File: src/rtl/fb_rect_writer.sv
// Write side of the 160x120 4-bit frame buffer: fills clipped rectangles or the
// whole screen, one pixel write per clock in raster order (ADDR = y*H_RES + x).
`timescale 1ns/1ps
module fb_rect_writer #(
    parameter int H_RES  = 160,
    parameter int V_RES  = 120,
    parameter int ADDR_W = 19,
    parameter int DATA_W = 4
) (
    input  logic              FB_CLK,
    input  logic              FB_RST,
    input  logic              CMD_VALID,
    output logic              CMD_READY,
    input  logic              CMD_CLEAR,
    input  logic [7:0]        CMD_X,
    input  logic [6:0]        CMD_Y,
    input  logic [7:0]        CMD_W,
    input  logic [6:0]        CMD_H,
    input  logic [DATA_W-1:0] CMD_COLOUR,
    output logic              WR_EN,
    output logic [ADDR_W-1:0] WR_ADDR,
    output logic [DATA_W-1:0] WR_DATA,
    output logic              BUSY,
    output logic              DONE
);

    typedef enum logic [1:0] {S_IDLE, S_FILL, S_FIN} state_t;

    state_t              state_q, state_d;
    logic [7:0]          x_q, x_d, x_start_q, x_start_d, x_last_q, x_last_d;
    logic [6:0]          y_q, y_d, y_last_q, y_last_d;
    logic [ADDR_W-1:0]   row_base_q, row_base_d, addr_q, addr_d;
    logic [DATA_W-1:0]   data_q, data_d;
    logic                wr_en_q, wr_en_d, ready_q, ready_d;
    logic                busy_q, busy_d, done_q, done_d;

    // Clip the incoming command; 9-bit sums so X+W and Y+H never wrap.
    logic [8:0]          x_sum, y_sum, x_end, y_end;
    logic [7:0]          cmd_x0;
    logic [6:0]          cmd_y0;
    logic                cmd_empty;
    logic [ADDR_W-1:0]   cmd_row0;

    always_comb begin
        x_sum     = {1'b0, CMD_X} + {1'b0, CMD_W};
        y_sum     = {2'b00, CMD_Y} + {2'b00, CMD_H};
        x_end     = (x_sum > 9'(H_RES)) ? 9'(H_RES) : x_sum;
        y_end     = (y_sum > 9'(V_RES)) ? 9'(V_RES) : y_sum;
        cmd_x0    = CMD_X;
        cmd_y0    = CMD_Y;
        cmd_empty = (CMD_W == 8'd0) || (CMD_H == 7'd0) ||
                    ({1'b0, CMD_X} >= 9'(H_RES)) || ({2'b00, CMD_Y} >= 9'(V_RES));
        if (CMD_CLEAR) begin
            cmd_x0    = 8'd0;
            cmd_y0    = 7'd0;
            x_end     = 9'(H_RES);
            y_end     = 9'(V_RES);
            cmd_empty = 1'b0;
        end
        // Constant-coefficient product: only the starting row, reduces to shift-add.
        cmd_row0 = ADDR_W'(cmd_y0) * ADDR_W'(H_RES);
    end

    always_comb begin
        // NOTE: every signal gets a default first, so no path can infer a latch.
        state_d    = state_q;
        x_d        = x_q;
        x_start_d  = x_start_q;
        x_last_d   = x_last_q;
        y_d        = y_q;
        y_last_d   = y_last_q;
        row_base_d = row_base_q;
        addr_d     = addr_q;
        data_d     = data_q;
        wr_en_d    = 1'b0;

        case (state_q)
            S_IDLE: begin
                if (CMD_VALID && ready_q) begin
                    if (cmd_empty) begin
                        state_d = S_FIN;
                    end else begin
                        state_d    = S_FILL;
                        wr_en_d    = 1'b1;
                        x_d        = cmd_x0;
                        x_start_d  = cmd_x0;
                        x_last_d   = 8'(x_end - 9'd1);
                        y_d        = cmd_y0;
                        y_last_d   = 7'(y_end - 9'd1);
                        row_base_d = cmd_row0;
                        addr_d     = cmd_row0 + ADDR_W'(cmd_x0);
                        data_d     = CMD_COLOUR;
                    end
                end
            end
            S_FILL: begin
                wr_en_d = 1'b1;
                if (x_q == x_last_q) begin
                    if (y_q == y_last_q) begin
                        state_d = S_FIN;
                        wr_en_d = 1'b0;
                    end else begin
                        x_d        = x_start_q;
                        y_d        = y_q + 7'd1;
                        row_base_d = row_base_q + ADDR_W'(H_RES);
                        addr_d     = row_base_q + ADDR_W'(H_RES) + ADDR_W'(x_start_q);
                    end
                end else begin
                    x_d    = x_q + 8'd1;
                    addr_d = addr_q + ADDR_W'(1);
                end
            end
            S_FIN:   state_d = S_IDLE;
            default: state_d = S_IDLE;
        endcase

        ready_d = (state_d == S_IDLE);
        busy_d  = (state_d == S_FILL);
        done_d  = (state_d == S_FIN);
    end

    // NOTE: sequential state uses non-blocking assignments so every flop samples pre-edge values.
    always_ff @(posedge FB_CLK or posedge FB_RST) begin
        if (FB_RST) begin
            state_q    <= S_IDLE;
            x_q        <= '0;
            x_start_q  <= '0;
            x_last_q   <= '0;
            y_q        <= '0;
            y_last_q   <= '0;
            row_base_q <= '0;
            addr_q     <= '0;
            data_q     <= '0;
            wr_en_q    <= 1'b0;
            ready_q    <= 1'b1;
            busy_q     <= 1'b0;
            done_q     <= 1'b0;
        end else begin
            state_q    <= state_d;
            x_q        <= x_d;
            x_start_q  <= x_start_d;
            x_last_q   <= x_last_d;
            y_q        <= y_d;
            y_last_q   <= y_last_d;
            row_base_q <= row_base_d;
            addr_q     <= addr_d;
            data_q     <= data_d;
            wr_en_q    <= wr_en_d;
            ready_q    <= ready_d;
            busy_q     <= busy_d;
            done_q     <= done_d;
        end
    end

    assign CMD_READY = ready_q;
    assign WR_EN     = wr_en_q;
    assign WR_ADDR   = addr_q;
    assign WR_DATA   = data_q;
    assign BUSY      = busy_q;
    assign DONE      = done_q;

endmodule
File: config.mk
export PLATFORM = asap7
export DESIGN_NAME = fb_rect_writer
export DESIGN_NICKNAME = d
export VERILOG_FILES = /design/src/rtl/fb_rect_writer.sv
export SDC_FILE = /design/constraint.sdc
export NUM_CORES = 1
export LEC_CHECK = 0
export ABC_AREA = 1
export BUFFER_PORTS_ARGS = -buffer_cell BUFx2_ASAP7_75t_R
export CORE_AREA = 2.5 2.5 19.7 23.3
export CORNER = BC
export CTS_CLUSTER_DIAMETER = 40
export CTS_CLUSTER_SIZE = 12
export DETAILED_ROUTE_END_ITERATION = 8
export DIE_AREA = 0 0 22.2 25.8
export GPL_TIMING_DRIVEN = 0
export SLEW_MARGIN = 20
export SYNTH_ARGS = -nofsm -noshare
export SYNTH_HDL_FRONTEND = slang
export SYNTH_SLANG_ARGS = --single-unit
File: constraint.sdc
# times in ps, capacitances in fF
create_clock -name FB_CLK -period 485 [get_ports FB_CLK]
set_input_delay 121.25 -clock FB_CLK [delete_from_list [all_inputs] [get_ports FB_CLK]]
set_output_delay 121.25 -clock FB_CLK [all_outputs]
set_load 3 [all_outputs]
======== Word level (Yosys, flattened, before mapping) ========
Index checks and enable logic that the tools add are counted.
operators by class
  add/sub/neg operators ................... 10
  $mul .................................... 1
  order comparisons ....................... 4
  equality and inequality tests ........... 10
  multiplexer cells ....................... 37
  bitwise logic cells ..................... 1
  reduce and logical (&&, ||, !) cells .... 12
operators with widths
  operator                                                                          count
  19-bit 2-to-1 mux                                                                 8
  19-bit case mux with 2 select lines                                               2
  8-bit 2-to-1 mux                                                                  7
  7-bit 2-to-1 mux                                                                  7
  19-bit by 1-bit adder with 19-bit output (second input constant)                  1
  19-bit by 8-bit adder with 19-bit output                                          1
  19-bit by 8-bit adder with 19-bit output (second input constant)                  1
  15-bit by 8-bit adder with 16-bit output                                          1
  8-bit case mux with 2 select lines                                                1
  7-bit case mux with 2 select lines                                                1
  7-bit by 3-bit multiplier with 10-bit output (second input constant)              1
  8-bit by 8-bit adder with 9-bit output                                            1
  9-bit by 8-bit greater-than comparator with 1-bit output (second input constant)  1
  7-bit by 7-bit adder with 8-bit output                                            1
  8-bit by 1-bit adder with 8-bit output (second input constant)                    1
  8-bit equality test                                                               1
  8-bit >= comparator (second input constant)                                       1
  8-bit by 7-bit greater-than comparator with 1-bit output (second input constant)  1
  8-bit zero test                                                                   1
  2-bit 2-to-1 mux                                                                  4
  2-bit != test (second input constant)                                             4
  8-bit by 1-bit subtractor with 8-bit output (second input constant)               1
  7-bit by 1-bit adder with 7-bit output (second input constant)                    1
  7-bit equality test                                                               1
  17 further kinds                                                                  25
word-level totals
  register bits after elaboration ......... 86
  input bits .............................. 38

======== Longest topological paths before layout ========
Gate-level depths: netlist (run 1).
  depth in word-level cells ............... 9
  depth in mapped cells ................... 17
  gate-level depth less buffers ........... 16

======== Worst setup path after synthesis (run 1) ========
Ideal clock, no wire load.
  path kind ............................... input to register
  start point ............................. input CMD_CLEAR
  end point ............................... register addr_q[13] (netlist: WR_ADDR[13])
  data arrival time ....................... 376.7 ps
  path slack .............................. 93.2 ps
  stages on the path ...................... 13
  cells stage by stage .................... BUFx4f > INVx3 > NAND2x1 > XOR2x2 > AOI21x1 > INVx1 > OA21x2 > FAx1 > NAND3x1 > NAND2x1 > NOR2x1 > NOR2x1 > AOI21x1
on the way
  cells in the longest elaborated chain, start to end .. 6
  elaborated cells on any way between the ends .. 10
  those cells by class .................... add/sub (1); mul (1); eq/ne (1); mux (6); reduce/logical (1)
ends and longest elaborated chain
  item                                          RTL line  text
  start: declaration                            14        input logic CMD_CLEAR,
  7-bit 2-to-1 mux                              53        if (CMD_CLEAR) begin
  7-bit by 3-bit multiplier with 10-bit output  61        cmd_row0 = ADDR_W'(cmd_y0) * ADDR_W'(H_RES);
  15-bit by 8-bit adder with 16-bit output      91        addr_d = cmd_row0 + ADDR_W'(cmd_x0);
  19-bit 2-to-1 mux                             80        if (cmd_empty) begin
  19-bit 2-to-1 mux                             79        if (CMD_VALID && ready_q) begin
  19-bit case mux with 2 select lines           77        case (state_q)
  end signal: assignment                        146       addr_q <= addr_d;
  end: declaration                              32        logic [ADDR_W-1:0] row_base_q, row_base_d, addr_q, addr_d;
Parallel ways exist; a longest one is shown, timed or not. The select of a mux whose other input is x is not followed.
A chain may end at the register's enable or synchronous reset.

======== Worst setup path in the final report (run 1) ========
Same ends and word-level chain as after synthesis.

==> results.cfg, run 1 <==
[synthesis]
async_flop_share_pct = 100
ys_ff_latch = 78
synth_fa_ha_area_share_pct = 1.16
synth_comb_area_leader = simple AND/OR/NAND/NOR gates
netlist_area_sq_um = 104
synth_xor_area_share_pct = 12.0
synth_ff_type = DFFASRHQNx1
synthCells = 844
yosysUniqueCellTypes = 40
yosys_warnings = 1
synth.yosys.seq_area_share_pct = 28.3
synth-simple-area-share_pct = 25.7
syn_area_per_cell_sq_um = 0.124
synth_compound_area_share_pct = 25.4

[setup_path]
worstSetupPathType = in2reg
cp_data_required_time_ps = 520
endpoint_kind = flip-flop
cp_max_fo = 8
critPathArrivalTime_ps = 424
cp-start-kind = input pin

[sta]
hold_violations = 0
timing.fmax_mhz = 2570
worst_hold_slack_ps = 40.1
finalSetupViolations = 0
rsz0062_at_grt = false
fin_crit_ps = 390
setup_tns_ps = 0
finClkSkew_ps = 3.78
tightest_slew_ps = 124
fin_crit_sh_pct = 80.3
maxSlewHeadroom_pct = 61.2
timing.final.max_slew_violations = 0

[layout]
insertedDiodeCount = 0
syn2layout_area_growth_pct = 14.1
drive_gt1_share_pct = 27.8
final_nets = 1039
fill_cells = 1750
multi_input_area_sq_um = 67.1
seqCellArea_sq_um = 29.6
final_core_util_pct = 33.9

[routing]
routed_via_density = 6.55
ant_nets = 0
dr_total_vias = 7551
first_pass_iters = 4
drc = 0
wl_per_cell_microns = 2.10
wirelength_microns = 2420
drt_iter0_markers = 136

[power]
power.density_nw_per_um2 = 14500
sw_frac_of_total_pct = 44.3
combPwrFrac_pct = 62.6
p_sw_mw = 0.765
p_leak_nw = 66.9
peakVddDrop_mv = 3.04
p_int_mw = 0.964
p_clk_share_pct = 9.1
seqPwrFrac_pct = 28.3

[cts]
cts_max_level = 3
clock-sinks = 78
clk_latency_ps = 50
cts_inserted_buffers = 9
clk_path_buf_depth = 2
clockRootBuffer = BUFx4
post-cts-setup-buffers = 0
cts-resized-gates = 0
cts_tree = built
ctsHoldBuffers = 0
clkTransAtPathRegs_ps = 20

[floorplan]
num_rows = 76
core_sq_um = 351
start_util_pct = 29.7
die_area_sq_um = 573
io_pins = 65
die_y_microns = 25.8
die-width_microns = 22.2

[global_route]
grt_pass1_vias = 7051
grt_max_degree = 32
grt_pass1_wl_microns = 3770
grt_overflow = 0
groute.usage.overall_pct = 5.18

[worst_hold_path]
hold_class = reg2reg

[run]
drv_cap = 0

[placement]
io_buffers = 62
dpl.hpwl_microns = 2000
gp_congestion = 0.551

[status]
outcome = finished, final reports clean
power by group through the flow:
stage               clock (mW)  sequential (mW)  combinational, mW
detailed placement           0            0.496               1.09
global placement             0            0.497               1.08
finish                   0.158            0.489               1.08
floorplan                    0            0.483              0.933
CTS                      0.160            0.489               1.09
global route             0.166            0.497               1.14
layout make-up:
type,instances,area share (%)
Clock buffer,10,0.966
Buffer,32,2.20
Tie cell,78,2.86
Multi-Input combinational cell,618,56.3
Clock inverter,5,0.342
Sequential cell,78,24.8
Timing Repair Buffer,65,4.52
Inverter,115,4.33
Tap cell,152,3.72
stage by stage:
stage	cell area (sq um)	setup slack [ps]	total power, mW	std cells
floorplan	108	93.2	1.42	921
global placement	117	51.3	1.58	1135
detailed placement	118	48.4	1.58	1138
CTS	119	101	1.74	1153
global route	119	89.1	1.80	1153
finish	119	95.3	1.73	1153
critical path, stage by stage:
cell	delay, ps
BUFx4f	15
INVx3	13
NAND2x1	24
NOR2x1	14
OAI21x1	16
AOI21x1	11
INVx1	8
OA21x2	17
FAx1	88
NAND3x1	46
NAND2x1	14
NOR2x1	11
NOR2x1	11
AOI21x1	9
flip-flops by register name (all words and copies together), names as in the netlist:
register and flops:
BUSY 1, y_last_q 7, x_last_q 8, x_start_q 8, DONE 1, y_q 7, row_base_q 14, x_q 8
WR_DATA 4, WR_ADDR 19, CMD_READY 1
cells in the mapped netlist (all sizes together), types with 10 or more instances:
master / instances / area (sq um)
XNOR2: 10 / 1.60
AND3: 37 / 3.24
AOI21: 38 / 4.43
NAND2: 89 / 8.25
OAI21: 51 / 5.95
AO21: 96 / 8.40
NOR2: 92 / 8.16
INV: 115 / 5.15
BUF: 32 / 2.62
OA21: 22 / 2.25
AOI22: 10 / 1.46
XOR2: 68 / 10.9
AND2: 41 / 3.59
DFFASRHQN: 78 / 29.6
metal layers:
metal | global-route usage (%) | wire (microns) | part of all wire (%)
M7 | 0 | 0 | 0
M6 | 0 | 0 | 0
M5 | 0.943 | 34 | 1.4
M4 | 1.83 | 217 | 9.0
M3 | 10.3 | 1160 | 48
M2 | 12.1 | 1010 | 42
logic make-up (layout without fill, tap and decap cells):
| logic type | Yosys count | count (layout) |
|---|---|---|
| and+or+nand+nor | 288 | 288 |
| DFF | 78 | 78 |
| buffers and inverters | 147 | 227 |
| adders and majority gates | 7 | 7 |
| xor gates and xnor gates | 78 | 78 |
| AOI/OAI and AO/OA | 245 | 245 |
| other | 1 | 78 |
cells in the final DEF (no fill, tap or decap), types with 5 or more instances in the layout:
master         n
AND2x2        41
AND3x1        37
AO21x1        96
AO22x1         5
AO32x1         5
AOI211x1       5
AOI21x1       38
AOI22x1       10
BUFx2         88
BUFx4          9
DFFASRHQNx1   78
INVx1        108
INVx2          5
INVx3          5
NAND2x1       81
NAND2x2        8
NAND3x1        8
NOR2x1        90
OA21x2        22
OAI21x1       51
OAI22x1        8
OR4x1          8
TIEHIx1       78
XNOR2x2       10
XOR2x2        68
worst paths after layout:
path / startpoint / end / slack [ps] / cells after the start
max reg2reg: x_q[0]$_DFFE_PP0P_ / x_q[6]$_DFFE_PP0P_ / 179 / 10
max in group asynchronous: FB_RST / WR_DATA[2]$_DFFE_PP0P_ / 329 / 5
min: y_last_q[0]$_DFFE_PP0P_ / y_last_q[0]$_DFFE_PP0P_ / 40 / 1
min in group asynchronous: FB_RST / WR_ADDR[9]$_DFFE_PP0P_ / 87 / 3
min reg2reg: y_last_q[0]$_DFFE_PP0P_ / y_last_q[0]$_DFFE_PP0P_ / 40 / 1
max: CMD_CLEAR / WR_ADDR[13]$_DFFE_PP0P_ / 95 / 14
No activity file was read; power rests on OpenSTA's default activity.
==> inputs of run 2 (changes only) <==
==> constraint.sdc (replaced) <==
# times in ps, capacitances in fF
create_clock -name FB_CLK -period 360 [get_ports FB_CLK]
set_input_delay 90 -clock FB_CLK [delete_from_list [all_inputs] [get_ports FB_CLK]]
set_output_delay 90 -clock FB_CLK [all_outputs]
set_load 3 [all_outputs]
==> run 2 against run 1 <==
  * Global-route usage barely moved
  * Core utilization up 0.17 points
  * Clock-buffer cell count increased by 5
  * Non-clock buffer count is 2 higher
  * Sequential share of layout area decreased by 0.12 points
  * Via count is 0.37% higher
  * Cell count grew 0.26%
  * First-iteration DRC count grew 11%
==> results.cfg, run 2 (same netlist as run 1, synthesis figures left out) <==
[layout]
drive_gt1_share_pct = 28.3
design_area_sq_um = 120
insertedDiodeCount = 0
mostFrequentLayoutCells = INVx1, AO21x1, NOR2x1, BUFx2, NAND2x1
mostFrequentLayoutCell = INVx1
layoutNonFillerInstCount = 1156
syn2layout_area_growth_pct = 14.7
fill_cells = 1756
final_core_util_pct = 34.1
final_nets = 1041
largest_reg_flops = 19

[power]
p_sw_mw = 1.03
peakVddDrop_mv = 4.18
p_int_mw = 1.34
power.density_nw_per_um2 = 19800
combPwrFrac_pct = 61.7
p_clk_share_pct = 10.5
sw_frac_of_total_pct = 43.3
p_leak_nw = 67.4
seqPwrFrac_pct = 27.8

[routing]
first_pass_iters = 4
drc = 0
dr_total_vias = 7579
drt_iter0_markers = 151
wl_per_cell_microns = 2.11
ant_nets = 0
wirelength_microns = 2440
routed_via_density = 6.56

[floorplan]
die_area_sq_um = 573
num_rows = 76
io_pins = 65
core_sq_um = 351
die_y_microns = 25.8
die-width_microns = 22.2
start_util_pct = 29.7

[sta]
timing.fmax_mhz = 2980
maxSlewHeadroom_pct = 76.6
setup_ws_ps = 24.8
finalSetupViolations = 0
tightest_slew_ps = 74.8
fin_crit_ps = 335
fin_crit_sh_pct = 93.1
finClkSkew_ps = 3.73
worst_hold_slack_ps = 40.1
timing.final.max_slew_violations = 0
hold_violations = 0
rsz0062_at_grt = false

[setup_path]
worstSetupPathType = in2reg
max_stage_delay_ps = 26
cp_top_family = simple AND/OR/NAND/NOR gates
endpoint_kind = flip-flop
path_buf_inv = 4
critPathLaunch = CMD_CLEAR
worstReg2RegStart = x_q[0]$_DFFE_PP0P_
cpMaxStageDelayCell = AO32x1
critPathArrivalTime_ps = 369
cp-start-kind = input pin
cp_max_fo = 10
crit_chain = BUFx4f, INVx3, BUFx3, AND2x2, XOR2x2, AO32x1, FAx1, INVx1, NAND3x1, NOR2x2, NAND3x1, NAND2x1, NOR2x1, NOR2x1, AOI21x1
cp_data_required_time_ps = 394

[placement]
dpl_cell_area_sq_um = 118
dp_slack_ps = -41.7
gp_congestion = 0.550
dp.cells = 1137
io_buffers = 62
dpl.hpwl_microns = 2000

[status]
outcome = finished, final reports clean

[worst_hold_path]
hold_class = reg2reg
min-delay-start = y_last_q[0]$_DFFE_PP0P_

[run]
drv_cap = 0

[cts]
cts_max_level = 3
clkTransAtPathRegs_ps = 19
clockRootBuffer = BUFx4
ctsHoldBuffers = 0
cts_inserted_buffers = 9
cts-resized-gates = 0
clk_latency_ps = 50
clock-sinks = 78
clk_path_buf_depth = 2
cts_tree = built

[global_route]
grt_overflow = 0
groute.usage.overall_pct = 5.21
grt_max_degree = 34
grt_pass1_vias = 6940
grt_pass1_wl_microns = 3820
==> run 2: layout make-up <==
cell class	count	area, sq um	area share, %
clock buffers	15	1.88	1.57
tie cells	78	3.41	2.85
multi-input cells	618	67.2	56.1
inverters	115	5.16	4.31
well taps	152	4.43	3.70
flip-flops and latches	78	29.6	24.7
clock inverters	1	0.102	0.0852
plain buffers	32	2.64	2.20
repair buffers	67	5.42	4.53
==> run 2: per-layer routing <==
| layer | up-vias | wire, microns | GRT usage (%) |
|---|---|---|---|
| M2 | 4265 | 975 | 11.8 |
| M4 | 30 | 243 | 2.21 |
| M3 | 302 | 1200 | 10.5 |
| M1 | 2982 | - | - |
| M5 | 0 | 27 | 0.730 |
| M6 | 0 | 0 | 0 |
| M7 | - | 0 | 0 |
==> run 2: metrics by stage <==
stage | TNS (ps) | total power, mW
after CTS | 0 | 2.38
after detailed placement | -110 | 2.13
after floorplan | 0 | 1.91
after global placement | -125 | 2.12
after global routing | 0 | 2.47
final | 0 | 2.37
==> run 2: power groups by stage <==
stage          Combinational (mW)  Clock, mW  Sequential (mW)
4_1_cts                      1.47      0.251            0.660
3_3_place_gp                 1.45          0            0.670
5_1_grt                      1.54      0.261            0.671
6_report                     1.46      0.249            0.659
2_1_floorplan                1.26          0            0.650
3_5_place_dp                 1.46          0            0.669
==> run 2: path summary, 6_finish.rpt <==
kind | to | slack, ps | depth (start not counted)
worst max-delay path | WR_ADDR[13]$_DFFE_PP0P_ | 25 | 15
worst min-delay path | y_last_q[0]$_DFFE_PP0P_ | 40 | 1
max in group asynchronous | CMD_READY$_DFF_PP1_ | 230 | 3
min in group asynchronous | WR_ADDR[6]$_DFFE_PP0P_ | 53 | 2
worst min register to register | y_last_q[0]$_DFFE_PP0P_ | 40 | 1
worst max register to register | x_q[7]$_DFFE_PP0P_ | 53 | 10
==> run 2: worst register-to-register path: stages, from the launching register on <==
cell	delay, ps
DFFASRHQNx1	60
XOR2x2	29
OR4x1	30
NOR2x2	15
OAI21x1	24
NAND2x2	23
INVx2	7
AOI21x1	34
INVx3	25
BUFx12f	27
AOI22x1	17
==> run 2: timing repair <==
action	4_1_cts	5_1_grt
endpoints found under the setup margin	0	2
setup buffers	0	3
hold endpoints to repair	0	0
==> inputs of run 3 (changes only) <==
==> constraint.sdc (replaced) <==
# times in ps, capacitances in fF
create_clock -name FB_CLK -period 360 [get_ports FB_CLK]
set_input_delay 18 -clock FB_CLK [delete_from_list [all_inputs] [get_ports FB_CLK]]
set_output_delay 18 -clock FB_CLK [all_outputs]
set_load 3 [all_outputs]
==> run 3 against run 2 <==
  * Wire length shrank 0.25%
  * Core utilization grew 0.16 points
  * Setup slack gained 28 ps
  * Design area grew 0.47%
  * Critical path type is now reg2reg
  * Largest power group unchanged
  * Highest routed layer unchanged
==> results.cfg, run 3 (same netlist as run 1, synthesis figures left out) <==
[status]
outcome = finished, final reports clean

[cts]
clkTransAtPathRegs_ps = 20
post-cts-setup-buffers = 0
cts_tree = built
clk_path_buf_depth = 2
clock-sinks = 78
clockRootBuffer = BUFx4
cts_max_level = 3
cts-resized-gates = 0
cts_inserted_buffers = 9
clk_latency_ps = 50

[routing]
routed_via_density = 6.52
wirelength_microns = 2440
drt_iter0_markers = 125
drc = 0
ant_nets = 0
dr_total_vias = 7626
first_pass_iters = 3
wl_per_cell_microns = 2.09

[placement]
dpl_cell_area_sq_um = 118
dp.cells = 1138
gp_congestion = 0.551
io_buffers = 62
dpl.hpwl_microns = 2000

[setup_path]
cp-start-kind = flip-flop
path_buf_inv = 3
worstSetupPathType = reg2reg
critPathArrivalTime_ps = 343
cp_top_family = compound AO/OA/AOI/OAI gates
max_stage_delay_ps = 60
endpoint_kind = flip-flop
cp_max_fo = 10
cp_data_required_time_ps = 395
cpMaxStageDelayCell = DFFASRHQNx1
crit_chain = XOR2x2, OR4x1, NOR2x2, OAI21x1, NAND2x2, INVx2, AOI21x1, INVx3, BUFx12f, AOI22x1

[sta]
timing.final.max_slew_violations = 0
rsz0062_at_grt = false
timing.fmax_mhz = 3250
hold_violations = 0
finalSetupViolations = 0
tightest_slew_ps = 127
finClkSkew_ps = 3.68
maxSlewHeadroom_pct = 60.3
fin_crit_sh_pct = 85.3
setup_tns_ps = 0
fin_crit_ps = 307

[floorplan]
core_sq_um = 351
die-width_microns = 22.2
die_area_sq_um = 573
die_y_microns = 25.8
start_util_pct = 29.7
num_rows = 76
io_pins = 65

[power]
p_leak_nw = 67.6
power.density_nw_per_um2 = 19400
peakVddDrop_mv = 4.10
p_total_mw = 2.33

[layout]
mostFrequentLayoutCells = INVx1, BUFx2, AO21x1, NOR2x1, NAND2x1
final_nets = 1055
insertedDiodeCount = 0
design_area_sq_um = 120
drive_gt1_share_pct = 28.9
syn2layout_area_growth_pct = 15.3
largest_reg_flops = 19
mostFrequentLayoutCell = INVx1
final_core_util_pct = 34.3
layoutNonFillerInstCount = 1169

[worst_hold_path]
hold_class = in2reg

[global_route]
groute.usage.overall_pct = 5.21
grt_overflow = 0
grt_max_degree = 32
grt_pass1_vias = 7134
grt_pass1_wl_microns = 3800

[run]
drv_cap = 0
## run 3: cell types whose count changed in the layout (fill, tap and decap cells not counted), sizes merged
cell	previous run	this run
BUF	114	123
INV	116	120
## run 3: cell type report
type                            count  area (sq um)
Timing Repair Buffer               81          6.56
Fill cell                        1751           231
Tap cell                          152          4.43
Multi-Input combinational cell    618          67.1
Clock inverter                      5         0.408
Tie cell                           78          3.41
Clock buffer                       10          1.15
Buffer                             32          2.62
Inverter                          115          5.16
Sequential cell                    78          29.6
## run 3: worst paths after layout
check | to | depth (start not counted) | startpoint | slack [ps]
worst max register to register | x_q[6]$_DFFE_PP0P_ | 10 | x_q[0]$_DFFE_PP0P_ | 53
worst max-delay path | x_q[6]$_DFFE_PP0P_ | 10 | x_q[0]$_DFFE_PP0P_ | 53
max in group asynchronous | WR_DATA[2]$_DFFE_PP0P_ | 7 | FB_RST | 283
worst min-delay path | y_last_q[1]$_DFFE_PP0P_ | 4 | CMD_H[0] | 6
worst min register to register | y_last_q[0]$_DFFE_PP0P_ | 1 | y_last_q[0]$_DFFE_PP0P_ | 40
min in group asynchronous | WR_ADDR[9]$_DFFE_PP0P_ | 5 | FB_RST | 7
## run 3: per-stage QoR
| step | hold slack, ps | worst slack, ps |
|---|---|---|
| floorplan | 29.2 | 71.4 |
| global placement | 39.4 | 29.6 |
| detailed placement | 40.4 | 26.7 |
| CTS | 3.72 | 59.3 |
| global route | 3.92 | 44.0 |
| finish | 6.01 | 52.8 |
## run 3: timing repair
item	4_1_cts	5_1_grt
hold endpoints to repair	40	0
hold buffers	16	0
setup endpoints to repair	0	0
## run 3: report_power, final
group	switching (mW)	internal, mW
clock network	0.126	0.0868
logic	0.764	0.699
registers	0.144	0.515
total	1.03	1.30
## run 3: worst reg2reg max path: stages, from the launching register on
cell and delay (ps):
DFFASRHQNx1 60, XOR2x2 29, OR4x1 30, NOR2x2 16, OAI21x1 24, NAND2x2 22, INVx2 8, AOI21x1 35
INVx3 26, BUFx12f 27, AOI22x1 17
## run 3: layer usage
metal / part of all wire [%] / wire, microns / track usage [%]
M7: 0 / 0 / 0
M6: 0 / 0 / 0
M5: 1.4 / 33 / 0.943
M4: 8.6 / 209 / 1.76
M3: 48 / 1180 / 10.4
M2: 42 / 1020 / 12.1
